## src/rtl/rj_pkg.sv

```systemverilog
// Shared types and width helpers for the ring/Johnson code decoder.
package rj_pkg;

    typedef enum logic {
        UNLOCKED = 1'b0,
        LOCKED   = 1'b1
    } rj_state_t;

    function automatic int rj_ring_idx_w(input int width);
        return (width > 1) ? $clog2(width) : 1;
    endfunction

    function automatic int rj_john_idx_w(input int width);
        return $clog2(2 * width);
    endfunction

endpackage

```

## src/rtl/rj_seq_tracker.sv

```systemverilog
// Lock/continuity tracker for one decoded code channel with a wrapping index.
module rj_seq_tracker
    import rj_pkg::*;
#(
    parameter int MODULUS = 4,
    parameter int IDX_W   = 2
) (
    input  logic             clk,
    input  logic             rst_n,
    input  logic             en_i,
    input  logic             legal_i,
    input  logic [IDX_W-1:0] idx_i,
    output logic             locked_o,
    output logic             code_err_o,
    output logic             seq_err_o,
    output logic [IDX_W-1:0] idx_o,
    output logic             err_next_o
);

    localparam logic [IDX_W-1:0] LAST_IDX = IDX_W'(MODULUS - 1);

    rj_state_t        state_q, state_d;
    logic [IDX_W-1:0] idx_q, idx_d, next_exp_s;
    logic             code_err_q, code_err_d;
    logic             seq_err_q, seq_err_d;

    assign next_exp_s = (idx_q == LAST_IDX) ? IDX_W'(0) : idx_q + IDX_W'(1);

    // Next state: illegal codes hold the index, legal ones always reload it.
    always_comb begin
        state_d    = state_q;
        idx_d      = idx_q;
        code_err_d = 1'b0;
        seq_err_d  = 1'b0;
        if (en_i) begin
            case (state_q)
                UNLOCKED: begin
                    if (legal_i) begin
                        state_d = LOCKED;
                        idx_d   = idx_i;
                    end else begin
                        code_err_d = 1'b1;
                    end
                end
                LOCKED: begin
                    if (legal_i) begin
                        idx_d     = idx_i;
                        seq_err_d = (idx_i != next_exp_s);
                    end else begin
                        state_d    = UNLOCKED;
                        code_err_d = 1'b1;
                    end
                end
                default: begin
                    state_d = UNLOCKED;
                end
            endcase
        end else begin
            state_d = state_q;
        end
    end

    // State, held index and one-cycle error pulses.
    always_ff @(posedge clk or negedge rst_n) begin
        if (!rst_n) begin
            state_q    <= UNLOCKED;
            idx_q      <= '0;
            code_err_q <= 1'b0;
            seq_err_q  <= 1'b0;
        end else begin
            state_q    <= state_d;
            idx_q      <= idx_d;
            code_err_q <= code_err_d;
            seq_err_q  <= seq_err_d;
        end
    end

    assign locked_o   = (state_q == LOCKED);
    assign code_err_o = code_err_q;
    assign seq_err_o  = seq_err_q;
    assign idx_o      = idx_q;
    assign err_next_o = code_err_d | seq_err_d;

endmodule

```

## src/rtl/ring_johnson_decoder.sv

```systemverilog
// Decodes ring and Johnson codes, tracks sequence lock, counts errors.
// Define RJ_DEC_ERR_CNT_EN to build the saturating err_cnt register.
module ring_johnson_decoder
    import rj_pkg::*;
#(
    parameter int WIDTH     = 4,
    parameter int ERR_CNT_W = 8
) (
    input  logic                              clk,
    input  logic                              rst_n,
    input  logic                              en,
    input  logic [WIDTH-1:0]                  ring_in,
    input  logic [WIDTH-1:0]                  john_in,
    output logic [rj_ring_idx_w(WIDTH)-1:0]   ring_idx,
    output logic [rj_john_idx_w(WIDTH)-1:0]   john_idx,
    output logic                              ring_locked,
    output logic                              john_locked,
    output logic                              ring_code_err,
    output logic                              john_code_err,
    output logic                              ring_seq_err,
    output logic                              john_seq_err,
    output logic [ERR_CNT_W-1:0]              err_cnt
);

    localparam int RIDX_W = rj_ring_idx_w(WIDTH);
    localparam int JIDX_W = rj_john_idx_w(WIDTH);
    localparam logic [JIDX_W:0]   TWO_W = (JIDX_W + 1)'(2 * WIDTH);
    localparam logic [WIDTH-1:0]  ONE_W = WIDTH'(1);

    logic [JIDX_W-1:0] ring_cnt_s, john_cnt_s, john_idx_s;
    logic [RIDX_W-1:0] ring_pos_s;
    logic [JIDX_W:0]   john_alt_s;
    logic [WIDTH-1:0]  john_inv_s;
    logic              ring_legal_s, john_legal_s;
    logic              ring_evt_s, john_evt_s;

    // Ring decode: one-hot check and set-bit position.
    always_comb begin
        ring_cnt_s = '0;
        ring_pos_s = '0;
        for (int i = 0; i < WIDTH; i++) begin
            ring_cnt_s = ring_cnt_s + JIDX_W'(ring_in[i]);
            ring_pos_s = ring_pos_s | (ring_in[i] ? RIDX_W'(i) : RIDX_W'(0));
        end
        ring_legal_s = (ring_cnt_s == JIDX_W'(1));
    end

    // Johnson decode: x & (x+1) == 0 detects a run of ones anchored at the LSB;
    // applying it to ~x detects a run anchored at the MSB.
    always_comb begin
        john_cnt_s = '0;
        for (int i = 0; i < WIDTH; i++) begin
            john_cnt_s = john_cnt_s + JIDX_W'(john_in[i]);
        end
        john_inv_s   = ~john_in;
        john_legal_s = ((john_in & (john_in + ONE_W)) == '0) ||
                       ((john_inv_s & (john_inv_s + ONE_W)) == '0);
        john_alt_s   = TWO_W - {1'b0, john_cnt_s};
        if (john_in[WIDTH-1] || (john_in == '0)) begin
            john_idx_s = john_cnt_s;
        end else begin
            john_idx_s = john_alt_s[JIDX_W-1:0];
        end
    end

    rj_seq_tracker #(
        .MODULUS (WIDTH),
        .IDX_W   (RIDX_W)
    ) u_ring_trk (
        .clk        (clk),
        .rst_n      (rst_n),
        .en_i       (en),
        .legal_i    (ring_legal_s),
        .idx_i      (ring_pos_s),
        .locked_o   (ring_locked),
        .code_err_o (ring_code_err),
        .seq_err_o  (ring_seq_err),
        .idx_o      (ring_idx),
        .err_next_o (ring_evt_s)
    );

    rj_seq_tracker #(
        .MODULUS (2 * WIDTH),
        .IDX_W   (JIDX_W)
    ) u_john_trk (
        .clk        (clk),
        .rst_n      (rst_n),
        .en_i       (en),
        .legal_i    (john_legal_s),
        .idx_i      (john_idx_s),
        .locked_o   (john_locked),
        .code_err_o (john_code_err),
        .seq_err_o  (john_seq_err),
        .idx_o      (john_idx),
        .err_next_o (john_evt_s)
    );

`ifdef RJ_DEC_ERR_CNT_EN
    logic [ERR_CNT_W-1:0] err_cnt_q, err_cnt_d;
    logic [ERR_CNT_W:0]   err_sum_s;

    // Saturating add of this cycle's error events (0..2).
    always_comb begin
        err_sum_s = {1'b0, err_cnt_q} + {{ERR_CNT_W{1'b0}}, ring_evt_s}
                                      + {{ERR_CNT_W{1'b0}}, john_evt_s};
        if (err_sum_s[ERR_CNT_W]) begin
            err_cnt_d = '1;
        end else begin
            err_cnt_d = err_sum_s[ERR_CNT_W-1:0];
        end
    end

    // Error counter register.
    always_ff @(posedge clk or negedge rst_n) begin
        if (!rst_n) begin
            err_cnt_q <= '0;
        end else begin
            err_cnt_q <= err_cnt_d;
        end
    end

    assign err_cnt = err_cnt_q;
`else
    logic unused_evt_s;
    assign unused_evt_s = ring_evt_s | john_evt_s;
    assign err_cnt      = {ERR_CNT_W{1'b0}};
`endif

endmodule

```

## config.mk

```make
export PLATFORM = ihp-sg13g2
export DESIGN_NAME = ring_johnson_decoder
export DESIGN_NICKNAME = d
export VERILOG_FILES = /design/src/rtl/rj_pkg.sv /design/src/rtl/rj_seq_tracker.sv /design/src/rtl/ring_johnson_decoder.sv
export SDC_FILE = /design/constraint.sdc
export NUM_CORES = 1
export LEC_CHECK = 0
export BUFFER_PORTS_ARGS = -buffer_cell sg13g2_buf_1
export CAP_MARGIN = 5
export CORE_AREA = 18 18 81 84
export DETAILED_ROUTE_END_ITERATION = 16
export DIE_AREA = 0 0 99 102
export PLACE_DENSITY = 0.74
export REMOVE_ABC_BUFFERS = 1
export SLEW_MARGIN = 20
export SYNTH_ARGS = -nofsm -noshare
export SYNTH_HDL_FRONTEND = slang
export SYNTH_SLANG_ARGS = --single-unit
```

## constraint.sdc

```tcl
create_clock -name clk -period 0.9 [get_ports clk]
set_clock_uncertainty 0.2 [all_clocks]
set_input_delay 0 -clock clk [delete_from_list [all_inputs] [get_ports clk]]
set_output_delay 0 -clock clk [all_outputs]
set_load 0.005 [all_outputs]
```

* Word level (Yosys, flattened, before mapping) *
Index checks and enable logic that the tools add are counted.

operators by class
  bitwise operators = 5
  equal/unequal tests = 5
  mux-type cells = 20
  add/sub/neg operators = 11
  reduce and logical (&&, ||, !) cells = 7

operators with widths
  kind                 count
  $mux 1               13
  $logic_not 4->1      3
  $mux 3               3
  $add 4x1->4 const B  2
  $and 4x4->4          2
  $mux 2               4
  $add 2x1->3          2
  $add 3x1->3          2
  $add 1x1->2          2
  $not 4->4            1
  $reduce_and 2->1     2
  $add 3x1->3 const B  1
  $eq 3x1->1 const B   1
  $eq 3x3->1 const B   1
  $ne 3x3->1           1
  $sub 1x3->3 const A  1
  $add 2x1->2 const B  1
  $eq 2x2->1 const B   1
  $logic_or 1x1->1     2
  $ne 2x2->1           1
  $or 1x2->2           1
  $or 2x2->2           1

storage, ports and cells
  register bits after elaboration = 11
  output and inout bits = 19
  input bits = 11
  logic and storage cells = 56

* Depth between registers and ports, before layout *
Gate-level depths: netlist of run 1.

  word-level depth = 9
  gate-level depth with buffers = 6
  mapped depth without buffers = 5

* Cells and area by module *
Synthesis of run 1 repeated with hierarchy kept, for this count alone.

second synthesis, totals
  cells, all modules = 81
  area, all modules = 1224.7 sq um

modules (own cells, without submodules)
  module                       cells an instance  area an instance (sq um)  times used  seq. area each (sq um)
  rj_seq_tracker (u_john_trk)  27                 515.3                     1           293.9
  rj_seq_tracker (u_ring_trk)  21                 419.1                     1           244.9
  ring_johnson_decoder         33                 290.3                     1           0.0

* Worst setup path after synthesis of run 1 *
OpenSTA, ideal clock, no wires.

  kind = register to register
  start = register u_john_trk.idx_q[1], in the netlist u_john_trk.idx_o[1]
  end = register u_john_trk.seq_err_q, in the netlist u_john_trk.seq_err_o
  library setup time = 0.125 ns
  setup slack = -0.142 ns
  clock period less this slack = 1.042 ns
  cell stages (with the launch flop) = 6
  path buffers = 0
  data required time = 0.575 ns
  data arrival time = 0.717 ns
  cells stage by stage = dfrbpq_1 > nor2b_1 > mux2_1 > a22oi_1 > o21ai_1 > a21oi_1

between the ends
  word-level cells in the longest chain between the ends = 6
  elaborated cells between the ends (all ways) = 7
  classes of those cells = 1 x add/sub; 2 x eq/ne; 4 x mux

RTL lines
  what                                              line                  text
  start: declaration                                rj_seq_tracker.sv:23  logic [IDX_W-1:0] idx_q, idx_d, next_exp_s;
  start signal: assignment                          rj_seq_tracker.sv:72  idx_q <= idx_d;
  $add 3x1->3 / $eq 3x3->1 (equally long branches)  rj_seq_tracker.sv:27  assign next_exp_s = (idx_q == LAST_IDX) ? IDX_W'(0) : idx_q + IDX_W'(1);
  $mux 3 *                                          rj_seq_tracker.sv:27
  $ne 3x3->1 *                                      rj_seq_tracker.sv:48  seq_err_d = (idx_i != next_exp_s);
  $mux 1 *                                          rj_seq_tracker.sv:46  if (legal_i) begin
  $mux 1 *                                          rj_seq_tracker.sv:36  case (state_q)
  $mux 1 *                                          rj_seq_tracker.sv:35  if (en_i) begin
  named net u_john_trk.seq_err_d                    rj_seq_tracker.sv:25  logic seq_err_q, seq_err_d;
  end signal: assignment                            rj_seq_tracker.sv:74  seq_err_q <= seq_err_d;
  end: declaration                                  rj_seq_tracker.sv:25

Mark *: on every way through the listed nets, which the timed path passes. The rest lies on a longest branch.
A chain may end at the register's enable or synchronous reset.

* Worst setup path after layout of run 1 *
  start = register u_john_trk.idx_q[0], in the netlist u_john_trk.idx_o[0]
  end = register u_john_trk.seq_err_q, in the netlist u_john_trk.seq_err_o

The elaborated chain is that of the path after synthesis.

==> results.md, run 1 <==
* Largest net degree at the start of global routing at 9
* Final setup vio count at 5
* Flops & latches, synth at 11
* Antenna Nets Post-Route at 0
* TritonCTS Buffers at 3
* Kind of critical path: flop to flop
* Slew @ Worst Pin at around 170 ps
* Placement Setup Slack at -183 ps
* Synth top area share at 0.325
* Period utilisation layout at 1.22
* Final std cells w/o fill at ~190
* CTS clock-pin slew for the worst setup and hold paths at 60 ps
* Initial core utilization at 0.414
* Core Box Area at 0.00401 mm²
* WP buf/inv at 1
* Max Freq at ~0.91 GHz
* Top-Level Pins at 30
* Hold WC Path Type: input port to flop
* Tap cells at 0
* Worst-case hold slack at -56.6 ps
* Row count at 17
* Slack of the critical path at -195 ps
* Clock period minus worst slack at roughly 1100 ps
* I/O Buffers at 21
* Slowest stage cell, crit path: dfrbpq_2
* Max cap viols at 0
* Max-fanout violation count at 0
* Area after DPL at ~0.002 mm²
* Fillcell total at ~230
* Design area at 0.00218 mm²
* Max-slew violations at 0
* Post-Place Cells at 181
* Mapped Avg Cell Area at about 14 µm²
* Wire per inst at roughly 19 µm
* First-pass GRT wire length at about 6000 µm
* Crit. End Element: flop
* Slowest stage delay, CP at ~230 ps
* Multi-input logic area at just under 900 µm²
* GRT overflow at 0
* Crit path arrival time at roughly 950 ps
* Register area at 544 µm²
* Kind of cell adding the most delay to the critical path: flip-flops
* Via density at approximately 5.5
* Post-synth top area cell: dfrbpq_1
* CP max FO at 7
* GRT Total Usage at 0.0527
* Area Growth Syn to Fin at 31.4%
* Share of cells above drive strength 1 at 0.113
* Root Buffer: buf_2
* Highest-count cells in the layout ignoring fill and taps: 64 x buf_1, 12 x buf_2, 11 x o21ai_1, 11 x nand2_1, 10 x a21oi_1
* DRT Pass-1 Iters at 4
* Die Span Y at 102 µm
* Vias in the first global route at about 1000
* Synthesized instance count at ~120
* Post-synthesis cell type count at 28
* Final hold vios at 8
* WL final at approximately 3700 µm
* Post-Syn Area at roughly 0.0017 mm²
* Static leakage at 124 nW
* Ys flop type: dfrbpq_1
* Routability cong. at 0.458
* Via Count at roughly 1100
* Initial antenna violation count at 0
* Worst skew pair latency at about 160 ps
* Sequential share of the synthesized area at 0.325
* DP Wirelength at approximately 2900 µm
* # nets final at 206
* RSZ-0062 raised after global routing: true
* Failing checks: negative hold slack, negative setup slack
* CTS tree: built
* Setup_tns at -518 ps
* Die footprint at 0.0101 mm²
* H-tree depth at 1
* CP Cell Sequence: buf_1 > mux2_1 > nand3b_1 > nand4_1 > a22oi_1 > a21oi_1
* Clock Sinks at 11
* Maximum VDD drop at about 0.0064 V
* PD cells at around 630 mW/mm²
* CP required at approximately 750 ps
* Antenna diodes at 0
* Outcome: finished with violations
* CP startpoint kind: flop
* Max-Slew Margin vs Limit at 0.931
* DRC at 0
* Die width at 99 µm
* Synth area leaders: dfrbpq_1 32%, o21ai_1 6.0%, buf_8 5.7%, a21oi_1 5.5%, nand2_1 4.8%
* Most common cell after layout, fill and taps aside: buf_1
* Initial drt markers at roughly 70
* Clock buffer depth at 2
* Synth warn at 1
-- logic make-up after synthesis --
| logic type | synth area share |
|---|---|
| AND/OR/NAND/NOR | 0.242 |
| AO/OA/AOI/OAI | 0.200 |
| buffers and inverters | 0.151 |
| flip-flops | 0.325 |
| XOR/XNOR | 0.0350 |
| multiplexers | 0.0437 |
| other | 0.00437 |
-- worst min-delay path: stages --
cell and delay (ps):
buf_1 70, inv_1 70, nor4_1 60, nor2_1 40
-- worst paths after layout --
path | from | to | slack [ps] | cells past startpoint
setup / recovery | u_john_trk.idx_o[0]$_DFFE_PN0P_ | u_john_trk.seq_err_o$_DFF_PN0_ | -200 | 6
max in group asynchronous | rst_n | u_john_trk.code_err_o$_DFF_PN0_ | 60 | 3
min in group asynchronous | rst_n | u_ring_trk.idx_o[1]$_DFFE_PN0P_ | 240 | 2
setup reg to reg | u_john_trk.idx_o[0]$_DFFE_PN0P_ | u_john_trk.seq_err_o$_DFF_PN0_ | -200 | 6
hold / removal | en | u_john_trk.idx_o[0]$_DFFE_PN0P_ | -60 | 4
hold reg to reg | u_john_trk.locked_o$_DFFE_PN0P_ | u_john_trk.seq_err_o$_DFF_PN0_ | 110 | 2
-- cell type report --
type,count,share of cell area
multi-input cells,86,0.404
repair buffers,78,0.286
flip-flops and latches,11,0.250
tie cells,8,0.0266
inverters,7,0.0183
clock buffers,3,0.0125
clock inverters,1,0.00250
-- power breakdown --
| part | total (mW) | internal (mW) | switching (mW) |
|---|---|---|---|
| registers | 0.775 | 0.738 | 0.0375 |
| clock network | 0.166 | 0.0698 | 0.0963 |
| logic | 0.437 | 0.224 | 0.213 |
-- per-stage QoR --
stage           util  power (mW)
5_1_grt        0.544        1.45
4_1_cts        0.538        1.36
6_report       0.544        1.38
3_5_place_dp   0.503        1.16
2_1_floorplan      -       0.966
3_3_place_gp   0.503        1.14
-- cells in the mapped netlist, types with 4 or more instances --
cell       n
a21o_1     4
a21oi_1   10
buf_1      8
buf_8      4
dfrbpq_1  11
inv_1      7
mux2_1     4
nand2_1   11
nand3_1    4
nor2_1     9
nor2b_1    8
o21ai_1   11
-- registers in the layout (all words and copies together) (netlist names) --
| signal | cells |
|---|---|
| u_john_trk.code_err_o | 1 |
| u_john_trk.idx_o | 3 |
| u_john_trk.locked_o | 1 |
| u_john_trk.seq_err_o | 1 |
| u_ring_trk.seq_err_o | 1 |
| u_ring_trk.locked_o | 1 |
| u_ring_trk.idx_o | 2 |
| u_ring_trk.code_err_o | 1 |
-- per-layer routing --
| metal | global-route usage | vias up | wire length [µm] |
|---|---|---|---|
| Metal1 | - | 550 | - |
| Metal2 | 0.157 | 467 | 2220 |
| Metal3 | 0.0639 | 49 | 1300 |
| Metal4 | 0 | 0 | 200 |
| Metal5 | 0 | - | 0 |
-- repair_timing --
item / 4_1_cts / 5_1_grt
pin swaps: 1 / 4
hold buffers: 4 / 1
endpoints found under the hold margin: 9 / 5
setup buffers: 3 / 2
endpoints found under the setup margin: 2 / 10
resized for setup: 7 / 5
Power figures use the tool's default switching activity.
==> run 2: changes to the inputs <==
--- a/config.mk
+++ b/config.mk
@@ -7,9 +7,9 @@
 export LEC_CHECK = 0
 export BUFFER_PORTS_ARGS = -buffer_cell sg13g2_buf_1
 export CAP_MARGIN = 5
-export CORE_AREA = 18 18 81 84
+export CORE_AREA = 20 20 83 86
 export DETAILED_ROUTE_END_ITERATION = 16
-export DIE_AREA = 0 0 99 102
+export DIE_AREA = 0 0 103 106
 export PLACE_DENSITY = 0.74
 export REMOVE_ABC_BUFFERS = 1
 export SLEW_MARGIN = 20
==> results.md, run 2 (synthesis gave the netlist of run 1 again) <==
* CP Cell Sequence: nor2b_2 > a21o_1 > a221oi_1 > o21ai_1 > a21oi_1
* Core Box Area at roughly 0.0038 mm²
* Top-Level Pins at 30
* Largest net degree at the start of global routing at 8
* Outcome: finished with violations
* Max Freq at approximately 0.96 GHz
* Maximum VDD drop at 0.00312 V
* # nets final at 210
* Wire per inst at around 19 µm
* WL final at 3830 µm
* Die width at approximately 100 µm
* R2R Setup Slk at -140 ps
* RR Endpoint: u_john_trk.seq_err_o$_DFF_PN0_
* Max cap viols at 0
* Worst r2r src: u_john_trk.idx_o[0]$_DFFE_PN0P_
* Slack of the critical path at -143 ps
* Worst Hold Endpoint: u_ring_trk.seq_err_o$_DFF_PN0_
* CP required at ~750 ps
* Row count at 16
* Static leakage at around 110 nW
* GRT Total Usage at 0.0516
* Highest-count cells in the layout ignoring fill and taps: 64 x buf_1, 12 x buf_2, 11 x o21ai_1, 10 x a21oi_1, 10 x nand2_1
* Failing checks: negative hold slack, negative setup slack
* Max-Slew Margin vs Limit at 0.918
* H-tree depth at 1
* Multi-input logic area at between 800 and 900 µm²
* Hold WC Path Type: input port to flop
* WP buf/inv at 0
* Initial core utilization at 0.440
* CTS tree: built
* Crit path from: u_john_trk.idx_o[0]$_DFFE_PN0P_
* Worst skew pair latency at ~170 ps
* Most common cell after layout, fill and taps aside: buf_1
* Tap cells at 0
* RSZ-0062 raised after global routing: true
* CTS clock-pin slew for the worst setup and hold paths at around 70 ps
* Routability cong. at approximately 0.48
* Final hold vios at 4
* Clock buffer depth at 2
* GRT overflow at 0
* Worst-case hold slack at -85.1 ps
* Via Count at about 1100
* Via density at 5.49
* Crit path arrival time at between 800 and 900 ps
* Area Growth Syn to Fin at 35.8%
* Fillcell total at 202
* Hold_sp: ring_in[2]
* Hold path depth at 4
* I/O Buffers at 21
* Register area at 546 µm²
* Die Span Y at 106 µm
* R2r worst-path depth at 5
* CP startpoint kind: flop
* DRT Pass-1 Iters at 4
* Antenna diodes at 0
* Root Buffer: buf_2
* Vias in the first global route at around 1100
* Max-slew violations at 0
* PD cells at a little over 600 mW/mm²
* Clock period minus worst slack at 1040 ps
* Kind of cell adding the most delay to the critical path: compound AO/OA/AOI/OAI gates
* Slowest stage delay, CP at between 200 and 250 ps
* DRC at 0
* Share of cells above drive strength 1 at 0.131
* Final setup vio count at 1
* Slew @ Worst Pin at around 210 ps
* Crit. End Element: flop
* Antenna Nets Post-Route at 0
* Clock Sinks at 11
* DP Wirelength at approximately 3100 µm
* Kind of critical path: flop to flop
* Initial drt markers at between 60 and 70
* Period utilisation layout at 1.16
* TritonCTS Buffers at 3
* Max FFs per register at 3
* Max-fanout violation count at 0
* Slowest stage cell, crit path: dfrbpq_2
* Final core utilization at 0.598
* CP max FO at 6
* First-pass GRT wire length at around 6300 µm
* Initial antenna violation count at 0
* Die footprint at ~0.011 mm²
==> run 2: cell count changes in the layout (fill, tap and decap cells not counted), sizes merged <==
cell	change
dlygate4sd3	+1
buf	+2
dlygate4sd2	+1
==> run 2: how the worst max path moves through the flow <==
stage | to | slack [ps] | cells after the start
3_3_place_gp | u_john_trk.seq_err_o$_DFF_PN0_ | -130 | 5
3_5_place_dp | u_john_trk.seq_err_o$_DFF_PN0_ | -180 | 5
4_1_cts | u_john_trk.seq_err_o$_DFF_PN0_ | -120 | 5
2_1_floorplan | u_john_trk.seq_err_o$_DFF_PN0_ | -140 | 5
5_1_grt | u_john_trk.seq_err_o$_DFF_PN0_ | -180 | 5
6_report | u_john_trk.seq_err_o$_DFF_PN0_ | -140 | 5
==> run 2: cell type report <==
cell class,instances,share of cell area
multi-input combinational,86,0.388
timing repair buffer,82,0.311
sequential,11,0.242
tie,8,0.0257
inverter,7,0.0185
clock buffer,3,0.0121
clock inverter,1,0.00241
==> run 2: worst min-delay path, stage by stage <==
cell and delay (ps):
buf_1 70, o21ai_1 90, nand4_1 60, a221oi_1 40
==> run 2: timing repair <==
item / 4_1_cts / 5_1_grt
setup buffers: 1 / 2
endpoints found under the setup margin: 2 / 8
gates cloned: 0 / 0
hold buffers: 6 / 1
endpoints found under the hold margin: 14 / 6
gates resized for setup: 7 / 10
pin swaps: 3 / 6
==> run 2: routing by layer <==
layer | routed length [µm] | track usage | vias to the layer above
Metal1 | - | - | 562
Metal2 | 2210 | 0.159 | 485
Metal3 | 1430 | 0.0629 | 41
Metal4 | 191 | 0 | 0
Metal5 | 0 | 0 | -
==> run 2: power breakdown <==
part / total [mW] / switching [mW] / internal (mW)
Combinational: 0.453 / 0.216 / 0.237
Clock: 0.180 / 0.109 / 0.0702
Sequential: 0.771 / 0.0342 / 0.737
==> run 2: metrics by stage <==
stage | TNS, ps | total power, mW | cell area (µm²) | std cells | worst slack [ps]
after floorplan | -142 | 0.966 | 1500 | 112 | -142
after global placement | -574 | 1.16 | 2060 | 185 | -128
after detailed placement | -832 | 1.18 | 2060 | 185 | -182
after CTS | -184 | 1.39 | 2210 | 196 | -120
after global routing | -303 | 1.49 | 2260 | 198 | -185
final | -143 | 1.40 | 2260 | 198 | -143
